==> src/rtl/alu_result_buffer_pkg.sv <==
// Shared ALU types: op codes, result width and the result-buffer state encoding.
// Optional parity storage is controlled by ALU_RESBUF_PARITY_EN.
package alu_pkg;

  localparam int ALU_WIDTH = 32;

  typedef enum logic [2:0] {
    ADD = 3'd0,
    SUB = 3'd1,
    AND = 3'd2,
    OR  = 3'd3,
    XOR = 3'd4,
    SLT = 3'd5,
    NOR = 3'd6,
    SLL = 3'd7
  } alu_op_t;

  typedef enum logic [1:0] {
    EMPTY = 2'd0,
    ONE   = 2'd1,
    TWO   = 2'd2
  } resbuf_state_t;

endpackage

==> src/rtl/alu_result_buffer_if.sv <==
// Handshake bundle between the ALU result mux, the result buffer and writeback.
// out_parity exists only when ALU_RESBUF_PARITY_EN is defined.
interface alu_result_buffer_if
  import alu_pkg::*;
#(
  parameter int WIDTH = ALU_WIDTH,
  parameter int CNT_W = 16
);
  logic [WIDTH-1:0] in_data;
  alu_op_t          in_op;
  logic             in_valid;
  logic             in_ready;
  logic [WIDTH-1:0] out_data;
  alu_op_t          out_op;
  logic             out_zero;
  logic             out_neg;
`ifdef ALU_RESBUF_PARITY_EN
  logic             out_parity;
`endif
  logic             out_valid;
  logic             out_ready;
  logic [CNT_W-1:0] out_count;

  modport master (
    output in_data, in_op, in_valid, out_ready,
    input  in_ready, out_data, out_op, out_zero, out_neg,
`ifdef ALU_RESBUF_PARITY_EN
    input  out_parity,
`endif
    input  out_valid, out_count
  );

  modport slave (
    input  in_data, in_op, in_valid, out_ready,
    output in_ready, out_data, out_op, out_zero, out_neg,
`ifdef ALU_RESBUF_PARITY_EN
    output out_parity,
`endif
    output out_valid, out_count
  );
endinterface

==> src/rtl/alu_result_buffer_flags.sv <==
// Combinational zero/negative (and optional parity, ALU_RESBUF_PARITY_EN) flags of one word.
// Zero latency; no handshake.
module resbuf_flags #(
  parameter int WIDTH = 32
) (
  input  logic [WIDTH-1:0] word,
  output logic             zero,
`ifdef ALU_RESBUF_PARITY_EN
  output logic             parity,
`endif
  output logic             neg
);
  assign zero = (word == '0);
  assign neg  = word[WIDTH-1];
`ifdef ALU_RESBUF_PARITY_EN
  assign parity = ^word;
`endif
endmodule

==> src/rtl/alu_result_buffer.sv <==
// Two-entry skid buffer registering ALU results with flags; parity via ALU_RESBUF_PARITY_EN.
// Latency 1 cycle; in_ready is a flop so downstream stalls never reach the ALU combinationally.
module alu_result_buffer
  import alu_pkg::*;
#(
  parameter int WIDTH = ALU_WIDTH,
  parameter int CNT_W = 16
) (
  input logic               clk,
  input logic               rst_n,
  alu_result_buffer_if.slave bus
);
  localparam logic [1:0] ST_EMPTY = 2'(EMPTY);
  localparam logic [1:0] ST_ONE   = 2'(ONE);
  localparam logic [1:0] ST_TWO   = 2'(TWO);

  typedef struct packed {
    logic [WIDTH-1:0] data;
    alu_op_t          op;
    logic             zero;
    logic             neg;
`ifdef ALU_RESBUF_PARITY_EN
    logic             parity;
`endif
  } entry_t;

  logic [1:0]       state_q, state_d;
  entry_t           main_q, main_d;
  entry_t           skid_q, skid_d;
  entry_t           in_entry;
  logic             in_ready_q, in_ready_d;
  logic             out_valid_q, out_valid_d;
  logic [CNT_W-1:0] cnt_q, cnt_d;
  logic             in_zero, in_neg;
  logic             push, pop;

  // Flags are taken from the incoming word so they travel with the entry.
  resbuf_flags #(.WIDTH(WIDTH)) u_flags (
    .word   (bus.in_data),
    .zero   (in_zero),
`ifdef ALU_RESBUF_PARITY_EN
    .parity (in_entry.parity),
`endif
    .neg    (in_neg)
  );

  assign in_entry.data = bus.in_data;
  assign in_entry.op   = bus.in_op;
  assign in_entry.zero = in_zero;
  assign in_entry.neg  = in_neg;

  assign push = bus.in_valid && in_ready_q;
  assign pop  = out_valid_q && bus.out_ready;

  always_comb begin
    state_d = state_q;
    main_d  = main_q;
    skid_d  = skid_q;
    cnt_d   = cnt_q + CNT_W'(pop);
    case (state_q)
      ST_EMPTY: begin
        if (push) begin
          main_d  = in_entry;
          state_d = ST_ONE;
        end
      end
      ST_ONE: begin
        if (push && pop) begin
          main_d = in_entry;
        end else if (push) begin
          skid_d  = in_entry;
          state_d = ST_TWO;
        end else if (pop) begin
          state_d = ST_EMPTY;
        end
      end
      ST_TWO: begin
        if (pop) begin
          main_d  = skid_q;
          state_d = ST_ONE;
        end
      end
      default: state_d = ST_EMPTY;
    endcase
    in_ready_d  = (state_d != ST_TWO);
    out_valid_d = (state_d != ST_EMPTY);
  end

  always_ff @(posedge clk or negedge rst_n) begin
    if (!rst_n) begin
      state_q     <= ST_EMPTY;
      main_q      <= '0;
      skid_q      <= '0;
      in_ready_q  <= 1'b1;
      out_valid_q <= 1'b0;
      cnt_q       <= '0;
    end else begin
      state_q     <= state_d;
      main_q      <= main_d;
      skid_q      <= skid_d;
      in_ready_q  <= in_ready_d;
      out_valid_q <= out_valid_d;
      cnt_q       <= cnt_d;
    end
  end

  assign bus.in_ready  = in_ready_q;
  assign bus.out_valid = out_valid_q;
  assign bus.out_data  = main_q.data;
  assign bus.out_op    = main_q.op;
  assign bus.out_zero  = main_q.zero;
  assign bus.out_neg   = main_q.neg;
`ifdef ALU_RESBUF_PARITY_EN
  assign bus.out_parity = main_q.parity;
`endif
  assign bus.out_count = cnt_q;
endmodule

==> src/flat_wrapper.sv <==
// flat-port wrapper written by rule: the top's interface ports become plain ports
module alu_result_buffer_flat import alu_pkg::*;
#(
  parameter int WIDTH = ALU_WIDTH,
  parameter int CNT_W = 16
)
  (clk, rst_n, bus_in_data, bus_in_op, bus_in_valid, bus_out_ready, bus_in_ready, bus_out_data, bus_out_op, bus_out_zero, bus_out_neg, bus_out_valid, bus_out_count);
  alu_result_buffer_if #(.WIDTH(WIDTH), .CNT_W(CNT_W)) bus_i ();
  input logic clk;
  input logic rst_n;
  input wire logic [$bits(bus_i.in_data)-1:0] bus_in_data;
  input wire logic [$bits(bus_i.in_op)-1:0] bus_in_op;
  input wire logic [$bits(bus_i.in_valid)-1:0] bus_in_valid;
  input wire logic [$bits(bus_i.out_ready)-1:0] bus_out_ready;
  output wire logic [$bits(bus_i.in_ready)-1:0] bus_in_ready;
  output wire logic [$bits(bus_i.out_data)-1:0] bus_out_data;
  output wire logic [$bits(bus_i.out_op)-1:0] bus_out_op;
  output wire logic [$bits(bus_i.out_zero)-1:0] bus_out_zero;
  output wire logic [$bits(bus_i.out_neg)-1:0] bus_out_neg;
  output wire logic [$bits(bus_i.out_valid)-1:0] bus_out_valid;
  output wire logic [$bits(bus_i.out_count)-1:0] bus_out_count;
  assign bus_i.in_data = bus_in_data;
  assign bus_i.in_op = bus_in_op;
  assign bus_i.in_valid = bus_in_valid;
  assign bus_i.out_ready = bus_out_ready;
  assign bus_in_ready = bus_i.in_ready;
  assign bus_out_data = bus_i.out_data;
  assign bus_out_op = bus_i.out_op;
  assign bus_out_zero = bus_i.out_zero;
  assign bus_out_neg = bus_i.out_neg;
  assign bus_out_valid = bus_i.out_valid;
  assign bus_out_count = bus_i.out_count;
  alu_result_buffer #(.WIDTH(WIDTH), .CNT_W(CNT_W)) u_core (.clk(clk), .rst_n(rst_n), .bus(bus_i));
endmodule
==> config.mk <==
export PLATFORM = ihp-sg13g2
export DESIGN_NAME = alu_result_buffer_flat
export DESIGN_NICKNAME = d
export VERILOG_FILES = /design/src/rtl/alu_result_buffer_pkg.sv /design/src/rtl/alu_result_buffer_if.sv /design/src/rtl/alu_result_buffer_flags.sv /design/src/rtl/alu_result_buffer.sv /design/src/flat_wrapper.sv
export SDC_FILE = /design/constraint.sdc
export NUM_CORES = 1
export LEC_CHECK = 0
export ABC_AREA = 1
export BUFFER_PORTS_ARGS = -buffer_cell sg13g2_buf_2
export CAP_MARGIN = 20
export CORE_MARGIN = 20
export CORE_UTILIZATION = 55
export CTS_CLUSTER_SIZE = 8
export DETAILED_ROUTE_END_ITERATION = 12
export PLACE_DENSITY = 0.82
export SETUP_SLACK_MARGIN = 0.2
export SYNTH_ARGS = -nofsm -noshare
export SYNTH_HDL_FRONTEND = slang
export SYNTH_HIERARCHICAL = 1
export SYNTH_SLANG_ARGS = --single-unit
==> constraint.sdc <==
create_clock -name clk -period 4.25 [get_ports clk]
set_clock_uncertainty 0.15 [all_clocks]
set_input_delay 0 -clock clk [delete_from_list [all_inputs] [get_ports clk]]
set_output_delay 0 -clock clk [all_outputs]
set_load 0.01 [all_outputs]
---- Word-level counts from Yosys, hierarchy flattened ----
Index checks and enable logic that the tools add are counted.
word-level totals
  memories kept ........................... 0
  register bits after elaboration ......... 94
  memory bits (read-only) ................. 0
  input bits .............................. 39
  bits in writable memories ............... 0
  bits in latches ......................... 0
  word-level logic and storage cells ...... 39
  output and inout port bits .............. 55
operators by class
  equality and inequality tests ........... 6
  divide/modulo/power cells ............... 0
  multipliers ............................. 0
  bitwise gates (word level) .............. 1
  $add $sub $neg .......................... 1
  reduce and logical (&&, ||, !) cells .... 9
  $lt $le $gt $ge ......................... 0
  shifts and indexed selects .............. 0
  muxes and demuxes ....................... 10
operators by type and width
  kind                                                                      count
  37-bit 2-to-1 mux                                                         3
  37-bit case mux with 3 select lines                                       1
  32-bit zero test                                                          1
  16-bit by 1-bit adder with 16-bit output                                  1
  2-bit 2-to-1 mux                                                          5
  2-bit by 1-bit inequality test with 1-bit output (second input constant)  3
  2-bit case mux with 3 select lines                                        1
  4-bit AND reduction                                                       1
  1-bit logical AND                                                         3
  3-bit AND reduction                                                       1
  3-bit nonzero test                                                        1
  2-bit by 1-bit == test with 1-bit output (second input constant)          1
  2-bit == test (second input constant)                                     1
  2-bit zero test                                                           1
  2-bit inequality test (second input constant)                             1
  2-bit nonzero test                                                        1
  1-bit NOT                                                                 1

---- Longest topological paths before layout ----
Gate-level depths: netlist (run 1).
  depth after elaboration ................. 6
  mapped depth ............................ 9
  gate-level depth less buffers ........... 9

---- Modules after synthesis ----
Netlist (run 1), hierarchy kept.
by module, submodules not included
  module             instances  area each (µm²)  cells an instance
  alu_result_buffer  1          7,341.1          435
  resbuf_flags       1          290.3            32

---- Least setup slack after synthesis (run 1) ----
Ideal clock, no wire load.
  kind .................................... reg-to-reg
  start point ............................. reg u_core.cnt_q[0], in the netlist u_core/bus.out_count[0]
  end point ............................... reg u_core.cnt_q[14], in the netlist u_core/bus.out_count[14]
  arrival ................................. 1.430 ns
  slack ................................... 2.552 ns
  stages on the path, launching flop included .. 9
  data required time ...................... 3.982 ns
  clock period less this slack ............ 1.698 ns
  path through ............................ dfrbpq_1 nand3_1 nor3_2 nand4_1 nor3_2 nand4_1 nor3_2 nand3_1 nor2b_1
between the ends
  word-level cells in the longest chain between the ends .. 1
RTL lines
  what                                      line                      source
  start: declaration                        alu_result_buffer.sv:33   logic [CNT_W-1:0] cnt_q, cnt_d;
  start signal: assignment                  alu_result_buffer.sv:103  cnt_q <= cnt_d;
  16-bit by 1-bit adder with 16-bit output  alu_result_buffer.sv:59   cnt_d = cnt_q + CNT_W'(pop);
  net u_core.cnt_d[14]                      alu_result_buffer.sv:33
The timed path passes the listed nets, and every way through them passes these cells.
A chain may end at the register's enable or synchronous reset.

---- Final worst setup path (run 1) ----
  start point ............................. reg u_core.cnt_q[0], in the netlist u_core/bus.out_count[0]
  end point ............................... reg u_core.cnt_q[15], in the netlist u_core/bus.out_count[15]
The elaborated chain is that of the path after synthesis.

==> metrics.csv, run 1 <==
metric;value;unit
outcome;finished with violations;
failing checks;max-fanout violations;
Initial DRC Count;299;
Vias per Instance;5.69;
most frequent CP cell;nor3_2;
worst reg2reg endpoint;u_core/bus.out_count[15];
clock transition at the registers of the reported paths;40;ps
DIE AREA;0.0249;sq mm
first-pass GRT wire length;24.4;mm
clock sinks;94;
final antenna-violating net count;0;
fillers;600;
vias in the first global route;3757;
clk root buf;buf_4;
Final Setup Violations;0;
Distinct cells, synth;16;
tap cells;0;
H-tree depth;4;
LEAKAGE;0.296;uW
Layout Nets;682;
Simple-Gate Fraction of Synth Area;18.1;%
CTS Buffer Depth;2;
Worst VDD drop;4.16;mV
Post-Route WL;15.4;mm
Setup Fix Bufs, Post-CTS;0;
highest clock rate;480;MHz
multiplexer share of the synthesized area;0;%
CTS tree;done;
grt ovf;0;
Compound-Gate Fraction of Synth Area;13.7;%
vias after detailed routing;3661;
most common cell in the netlist;dfrbpq_1;
critical path class;reg2reg;
CP max FO;5;
pins over their fanout limit;1;
delay-heaviest family, CP;simple AND/OR/NAND/NOR gates;
core area;0.0133;sq mm
DP Wirelength;11.5;mm
Hold Buf Count CTS;40;
final hold slack;76.7;ps
GPL Wtd Cong;0.521;
synthesized cell area;0.00763;sq mm
Die Height;158;um
WP data arrival;2160;ps
Warnings, synthesis;5;
cell row count;30;
final period utilization;49.1;%
Syn Area/Cell;16.3;sq um
post-synthesis xor/xnor area fraction;2.09;%
RR Startpoint;u_core/bus.out_count[0];
fraction of layout cells with a size suffix above 1;20.1;%
RSZ-0062 raised after global routing;false;
Crit path buffers/inverters;0;
Post-Syn Nets;506;
post-cts resize count;0;
peak per-stage delay on the critical path;300;ps
Critical Path Source Type;register;
Die Width;158;um
HP Class;in2async;
Syn Inst Count;467;
Cell Pwr Density;308;mW/mm^2
Worst EP required;4320;ps
starting density of the core;57.2;%
Pre-antenna DRT Iters;4;
pin count of the biggest net entering global routing;17;
# DRC;0;
I/O Buffers;93;
io pins;94;
Worst R2R Path Depth;9;
number of hold violations in the final report;0;
diodes inserted;0;
initial antenna violation count;0;
Slew @ Worst Pin;292;ps
Worst path slowest cell;nand4_1;
cts bufs inserted;17;
Yosys top cell area share;60.3;%
final core area utilization;72.8;%
cells along the critical path;nand3_1 > nor3_2 > nand4_1 > nor3_2 > nand4_1 > nor3_2 > nand3_1 > nand2_1 > nand2_1;
most common library cells after synthesis;94 x dfrbpq_1, 83 x nor2_1, 75 x a21oi_1;
Seq cells post-synth;94;
largest cells by area after synthesis;dfrbpq_1 60%, a21oi_1 8.9%, nor2_1 7.9%;
Setup crit end kind;register;
most common flop cell mapped by yosys;dfrbpq_1;
maxcap violations;0;
clock period minus worst slack;2090;ps
Clock Latency Late Sink;340;ps
main combinational cell family by area after synthesis;simple AND/OR/NAND/NOR gates;
relative slew slack;88.3;%
post-synth top area cell;dfrbpq_1;
Layout area overhead;27.2;%
Slew Limit Fails;0;
GRT Resource Usage Total;8.69;%
Seq/Total Area, Yosys;60.3;%
per-cell routed wire length;24.0;um
total power;2990;uW
setup TNS;0;ps
r2r setup slk;2160;ps
-- per-stage QoR --
stage / cells / cell area (sq um) / setup slack [ps]
after floorplan: 467 / 7630 / 2550
after global placement: 584 / 8650 / 2450
after detailed placement: 584 / 8650 / 2270
after CTS: 643 / 9710 / 2270
after global routing: 643 / 9710 / 2030
final: 643 / 9710 / 2160
-- report_power, final --
part | internal, uW | switching (uW)
Clock | 285 | 212
Combinational | 298 | 407
Sequential | 1670 | 113
Total | 2260 | 732
-- worst register-to-register path: cells and delay by family, from the launching register on --
family | cells | stage delay [ps]
DFF | 1 | 210
and+or+nand+nor | 9 | 1600
-- how the worst max path moves through the flow --
stage / startpoint / end / slack [ps] / cells past startpoint
after floorplan: u_core/bus.out_count[0] / u_core/bus.out_count[14] / 2550 / 8
after global placement: u_core/bus.out_count[0] / u_core/bus.out_count[15] / 2450 / 9
after detailed placement: u_core/bus.out_count[0] / u_core/bus.out_count[15] / 2270 / 9
after CTS: u_core/bus.out_count[0] / u_core/bus.out_count[15] / 2270 / 9
after global routing: u_core/bus.out_count[0] / u_core/bus.out_count[15] / 2030 / 9
final: u_core/bus.out_count[0] / u_core/bus.out_count[15] / 2160 / 9
-- logic make-up after synthesis --
logic type      after synthesis
simple gates                174
buf+inv                      73
flops                        94
compound gates              115
xor+xnor                     11
-- cell usage in the layout (no fill, tap or decap) --
| master | n |
|---|---|
| xnor2_1 | 6 |
| nand4_1 | 4 |
| o21ai_1 | 40 |
| nor2_1 | 83 |
| buf_2 | 93 |
| a21oi_1 | 75 |
| nor2_2 | 14 |
| nand3_1 | 3 |
| nand2_1 | 58 |
| buf_4 | 1 |
| nand2b_1 | 1 |
| buf_1 | 49 |
| dlygate4sd3_1 | 40 |
| xor2_1 | 5 |
| dfrbpq_1 | 94 |
| buf_8 | 16 |
| nor3_2 | 3 |
| nor2b_1 | 6 |
| nand2_2 | 2 |
| inv_1 | 50 |
-- metal layers --
| layer | global-route usage, % | part of all wire (%) | wire length (um) | vias up |
|---|---|---|---|---|
| Metal1 | - | - | - | 1911 |
| Metal2 | 23.0 | 55 | 8430 | 1674 |
| Metal3 | 12.9 | 43 | 6560 | 76 |
| Metal4 | 0 | 2.7 | 412 | 0 |
| Metal5 | 0 | 0 | 0 | - |
-- area by class of cell --
class	count	area, sq um	area share [%]
sequential	94	4600	47.4
multi-input combinational	300	2580	26.6
timing repair buffer	182	1850	19.1
clock buffer	17	392	4.04
inverter	48	261	2.69
clock inverter	2	10.9	0.112
-- registers in the layout, indices dropped and copies added (netlist names) --
| name | count |
|---|---|
| u_core/state_q | 2 |
| u_core/bus.out_data | 32 |
| u_core/bus.out_zero | 1 |
| u_core/bus.out_count | 16 |
| u_core/bus.out_op | 3 |
| u_core/bus.out_valid | 1 |
| u_core/bus.in_ready | 1 |
| u_core/bus.out_neg | 1 |
| u_core/skid_q | 37 |
No activity file was read; power rests on OpenSTA's default activity.
==> run 2: changes to the inputs <==
Settings changed: CORE_UTILIZATION 55 to 49, PLACE_DENSITY 0.82 to 0.77.
Clock period 4.25 ns to 1.88 ns, I/O delays scaled along.
==> metrics.csv, run 2 (synthesized netlist as in run 1, its figures left out) <==
metric;value;unit
Slew Limit Fails;0;
Clock Latency Late Sink;330;ps
Cell Pwr Density;686;mW/mm^2
outcome;finished with violations;
cell area after layout;0.0100;sq mm
cell row count;32;
critical path endpoint;u_core/bus.out_count[10];
vias in the first global route;3752;
Non-Filler Instances;682;
Die Width;165;um
number of hold violations in the final report;0;
pin count of the biggest net entering global routing;17;
relative slew slack;90.8;%
io pins;94;
RSZ-0062 raised after global routing;true;
tap cells;0;
DIE AREA;0.0272;sq mm
Pre-antenna DRT Iters;4;
maxcap violations;0;
Layout area overhead;31.1;%
clock transition at the registers of the reported paths;40;ps
GPL Wtd Cong;0.508;
final antenna-violating net count;0;
CTS Buffer Depth;2;
Worst R2R Path Depth;13;
Vias per Instance;5.40;
grt ovf;0;
Worst VDD drop;10.1;mV
Pint;5190;uW
critical path class;reg2reg;
placed cell areas;0.00872;sq mm
clock period minus worst slack;1770;ps
clock sinks;94;
pins over their fanout limit;1;
Post-Route WL;15.4;mm
Net Sw Power;1680;uW
clk root buf;buf_4;
sequential power share;58.7;%
RR Startpoint;u_core/bus.out_count[0];
vias after detailed routing;3686;
DP Wirelength;11.5;mm
H-tree depth;4;
placed insts;592;
Critical Path Source Type;register;
most common cell after layout, fill and taps aside;buf_2;
# DRC;0;
Largest register FFs;37;
worst reg2reg endpoint;u_core/bus.out_count[10];
GRT Resource Usage Total;7.82;%
Worst Setup SP;u_core/bus.out_count[0];
CTS tree;done;
final period utilization;94.0;%
starting density of the core;50.7;%
part of the power in the clock network;18.1;%
diodes inserted;0;
most frequent cells in the layout;96 x buf_2, 92 x dfrbpq_1, 84 x buf_1;
Initial DRC Count;171;
Slew @ Worst Pin;231;ps
LEAKAGE;0.385;uW
Layout Nets;708;
switching share of total power;24.4;%
Gate power share;23.2;%
failing checks;max-fanout violations;
CP max FO;4;
Worst EP required;1940;ps
Final Setup Violations;0;
core area;0.0150;sq mm
largest reg by FF count;u_core/skid_q;
initial antenna violation count;0;
HP Class;in2reg;
per-cell routed wire length;22.6;um
I/O Buffers;93;
Die Height;165;um
cts bufs inserted;17;
WP data arrival;1820;ps
r2r setup slk;110;ps
first-pass GRT wire length;23.9;mm
Setup crit end kind;register;
highest clock rate;566;MHz
fraction of layout cells with a size suffix above 1;19.8;%
-- run 2: changes by cell type in the layout (fill, tap and decap cells not counted), sizes merged --
cell  before  now
buf      159  198
-- run 2: what timing repair did --
action,CTS,global route
hold buffers,40,0
setup endpoints to repair,4,5
endpoints found under the hold margin,104,0
pin swaps,3,6
gates resized for setup,0,2
setup buffers,7,11
-- run 2: worst max-delay path, stage by stage, from the launching register on --
cell	delay, ps
dfrbpq_2	190
nand3_1	110
nor3_2	120
nand4_1	110
buf_2	120
nor3_2	150
buf_1	110
buf_1	70
buf_1	80
buf_1	80
buf_1	70
nand2_1	70
nor2b_1	90
xor2_1	120
-- run 2: area by class of cell --
class,instances,area (sq um)
Inverter,48,261
Sequential cell,94,4610
Clock inverter,2,10.9
Clock buffer,30,486
Fill cell,732,5030
Timing Repair Buffer,208,2050
Multi-Input combinational cell,300,2580
-- run 2: worst min path at each step --
stage                               start             endpoint  slack [ps]  cells past startpoint
after global routing         bus_in_op[2]     u_core/skid_q[4]          70                      4
after detailed placement     bus_in_op[0]     u_core/skid_q[2]          50                      3
after CTS                 bus_in_data[12]    u_core/skid_q[17]          70                      4
after global placement    bus_in_data[13]    u_core/skid_q[18]          40                      3
after floorplan                     rst_n  u_core/bus.in_ready         -50                      0
final                     bus_in_data[14]    u_core/skid_q[19]          80                      4
-- run 2: per-stage QoR --
step           setup WS (ps)  hold WS, ps  setup TNS [ps]  power [uW]  util, %
2_1_floorplan            205        -53.0               0        4840        -
3_3_place_gp             152         44.7               0        5510     58.0
3_5_place_dp           -30.1         46.7           -50.5        5580     58.0
4_1_cts                  241         67.4               0        6890     66.0
5_1_grt                 2.34         66.2               0        7220     66.5
6_report                 113         78.8               0        6870     66.5
-- run 2: per-layer routing --
metal   up-vias  GRT usage, %  wire length, um
Metal3       48          11.5             6400
Metal4        0             0              217
Metal2     1655          20.9             8820
Metal5        -             0                0
Metal1     1983             -                -
-- run 2: power groups by stage --
stage	clock network, uW	registers, uW	logic [uW]
after floorplan	0	4090	753
after global placement	0	4020	1490
after detailed placement	0	4050	1540
after CTS	1260	4030	1600
after global routing	1330	4080	1800
final	1240	4030	1600
==> run 3: changes to the inputs <==
Settings changed: CORE_UTILIZATION 49 to 51, CTS_BUF_LIST from default to sg13g2_buf_8, PLACE_DENSITY 0.77 to 0.8.
==> metrics.csv, run 3 (synthesized netlist as in run 1, its figures left out) <==
metric;value;unit
worst reg2reg endpoint;u_core/bus.out_count[15];
Worst Setup SP;bus_out_ready;
vias in the first global route;3696;
Vias per Instance;5.52;
Critical Path Source Type;input pin;
diodes inserted;0;
final core area utilization;69.0;%
clock transition at the registers of the reported paths;30;ps
grt ovf;0;
Clock Latency Late Sink;230;ps
clock sinks;94;
Largest register FFs;37;
clk root buf;buf_8;
GRT Resource Usage Total;8.02;%
Cell Pwr Density;692;mW/mm^2
DP Wirelength;11.6;mm
clock period minus worst slack;1630;ps
CTS Buffer Depth;2;
io pins;94;
DIE AREA;0.0263;sq mm
WP data arrival;1590;ps
number of hold violations in the final report;0;
Pre-antenna DRT Iters;4;
highest clock rate;613;MHz
RR Startpoint;u_core/bus.out_valid;
Slew Limit Fails;0;
critical path endpoint;u_core/bus.out_count[15];
Worst VDD drop;15.1;mV
Layout area overhead;29.2;%
Slew @ Worst Pin;247;ps
Die Height;162;um
CTS tree;done;
CP max FO;5;
initial antenna violation count;0;
tap cells;0;
per-cell routed wire length;22.9;um
most common cell after layout, fill and taps aside;buf_2;
pins over their fanout limit;1;
HP Class;in2async;
I/O Buffers;93;
Die Width;162;um
cell row count;31;
Layout Nets;695;
failing checks;max-fanout violations;
LEAKAGE;0.340;uW
GPL Wtd Cong;0.508;
vias after detailed routing;3695;
Worst R2R Path Depth;9;
H-tree depth;4;
RSZ-0062 raised after global routing;true;
largest reg by FF count;u_core/skid_q;
pin count of the biggest net entering global routing;17;
Setup WS post-layout;249;ps
relative slew slack;90.1;%
starting density of the core;53.4;%
final period utilization;86.7;%
setup TNS;0;ps
dpl ws;62.8;ps
critical path class;in2reg;
# DRC;0;
Post-Route WL;15.3;mm
maxcap violations;0;
Worst EP required;1840;ps
cts bufs inserted;17;
Initial DRC Count;197;
fraction of layout cells with a size suffix above 1;19.7;%
most frequent cells in the layout;94 x buf_2, 92 x dfrbpq_1, 83 x nor2_1;
outcome;finished with violations;
Final Setup Violations;0;
core area;0.0143;sq mm
Setup crit end kind;register;
r2r setup slk;250;ps
first-pass GRT wire length;24.0;mm
final antenna-violating net count;0;
[run 3: cell count changes in the layout (fill, tap and decap cells not counted), sizes merged]
cell         delta
buf            -23
inv            +13
dlygate4sd3     -3
[run 3: metal layers]
metal | wire [um] | up-vias | global-route usage (%) | share of wire (%)
Metal5 | 0 | - | 0 | 0
Metal4 | 372 | 0 | 0.0524 | 2.4
Metal3 | 5890 | 82 | 10.8 | 38
Metal2 | 9060 | 1660 | 22.8 | 59
Metal1 | - | 1953 | - | -
[run 3: worst min-delay path by stage]
stage	startpoint	to	slack, ps	cells after the start
finish	rst_n	u_core/skid_q[33]	20	2
global route	rst_n	u_core/skid_q[33]	20	2
CTS	rst_n	u_core/skid_q[33]	10	2
detailed placement	bus_in_op[2]	u_core/skid_q[4]	50	3
global placement	bus_in_data[13]	u_core/skid_q[18]	40	3
floorplan	rst_n	u_core/bus.in_ready	-50	0
[run 3: power breakdown]
part	internal, uW	switching [uW]	total [uW]
Combinational	675	924	1600
Sequential	3790	236	4020
Clock	683	513	1200
Total	5140	1670	6820
[run 3: area by class of cell]
type	instances	area (sq um)
Sequential cell	94	4610
Fill cell	701	4430
Multi-Input combinational cell	300	2580
Timing Repair Buffer	195	1920
Clock buffer	17	401
Inverter	48	261
Clock inverter	15	81.6
[run 3: worst max-delay path, stage by stage]
cell and delay [ps]:
dlygate4sd3_1 350, buf_2 80, nand3_1 140, nor3_2 110, nand4_1 160, nor3_2 150
nand4_1 180, nor3_2 180, nand3_1 140, nand2_1 60, nand2_1 50
[run 3: per-stage QoR]
| stage | total power (uW) | std cells | hold WS (ps) | instance area (sq um) |
|---|---|---|---|---|
| floorplan | 4840 | 467 | -53.0 | 7630 |
| global placement | 5490 | 592 | 42.5 | 8710 |
| detailed placement | 5590 | 592 | 46.0 | 8710 |
| CTS | 6840 | 663 | 10.6 | 9810 |
| global route | 7170 | 669 | 16.6 | 9860 |
| finish | 6820 | 669 | 17.4 | 9860 |
[run 3: repair_timing]
action | in CTS | in global routing
setup endpoints to repair | 3 | 4
hold endpoints to repair | 80 | 0
pin swaps | 1 | 1
hold buffers | 37 | 0
setup buffers | 2 | 6
gates resized for setup | 0 | 1
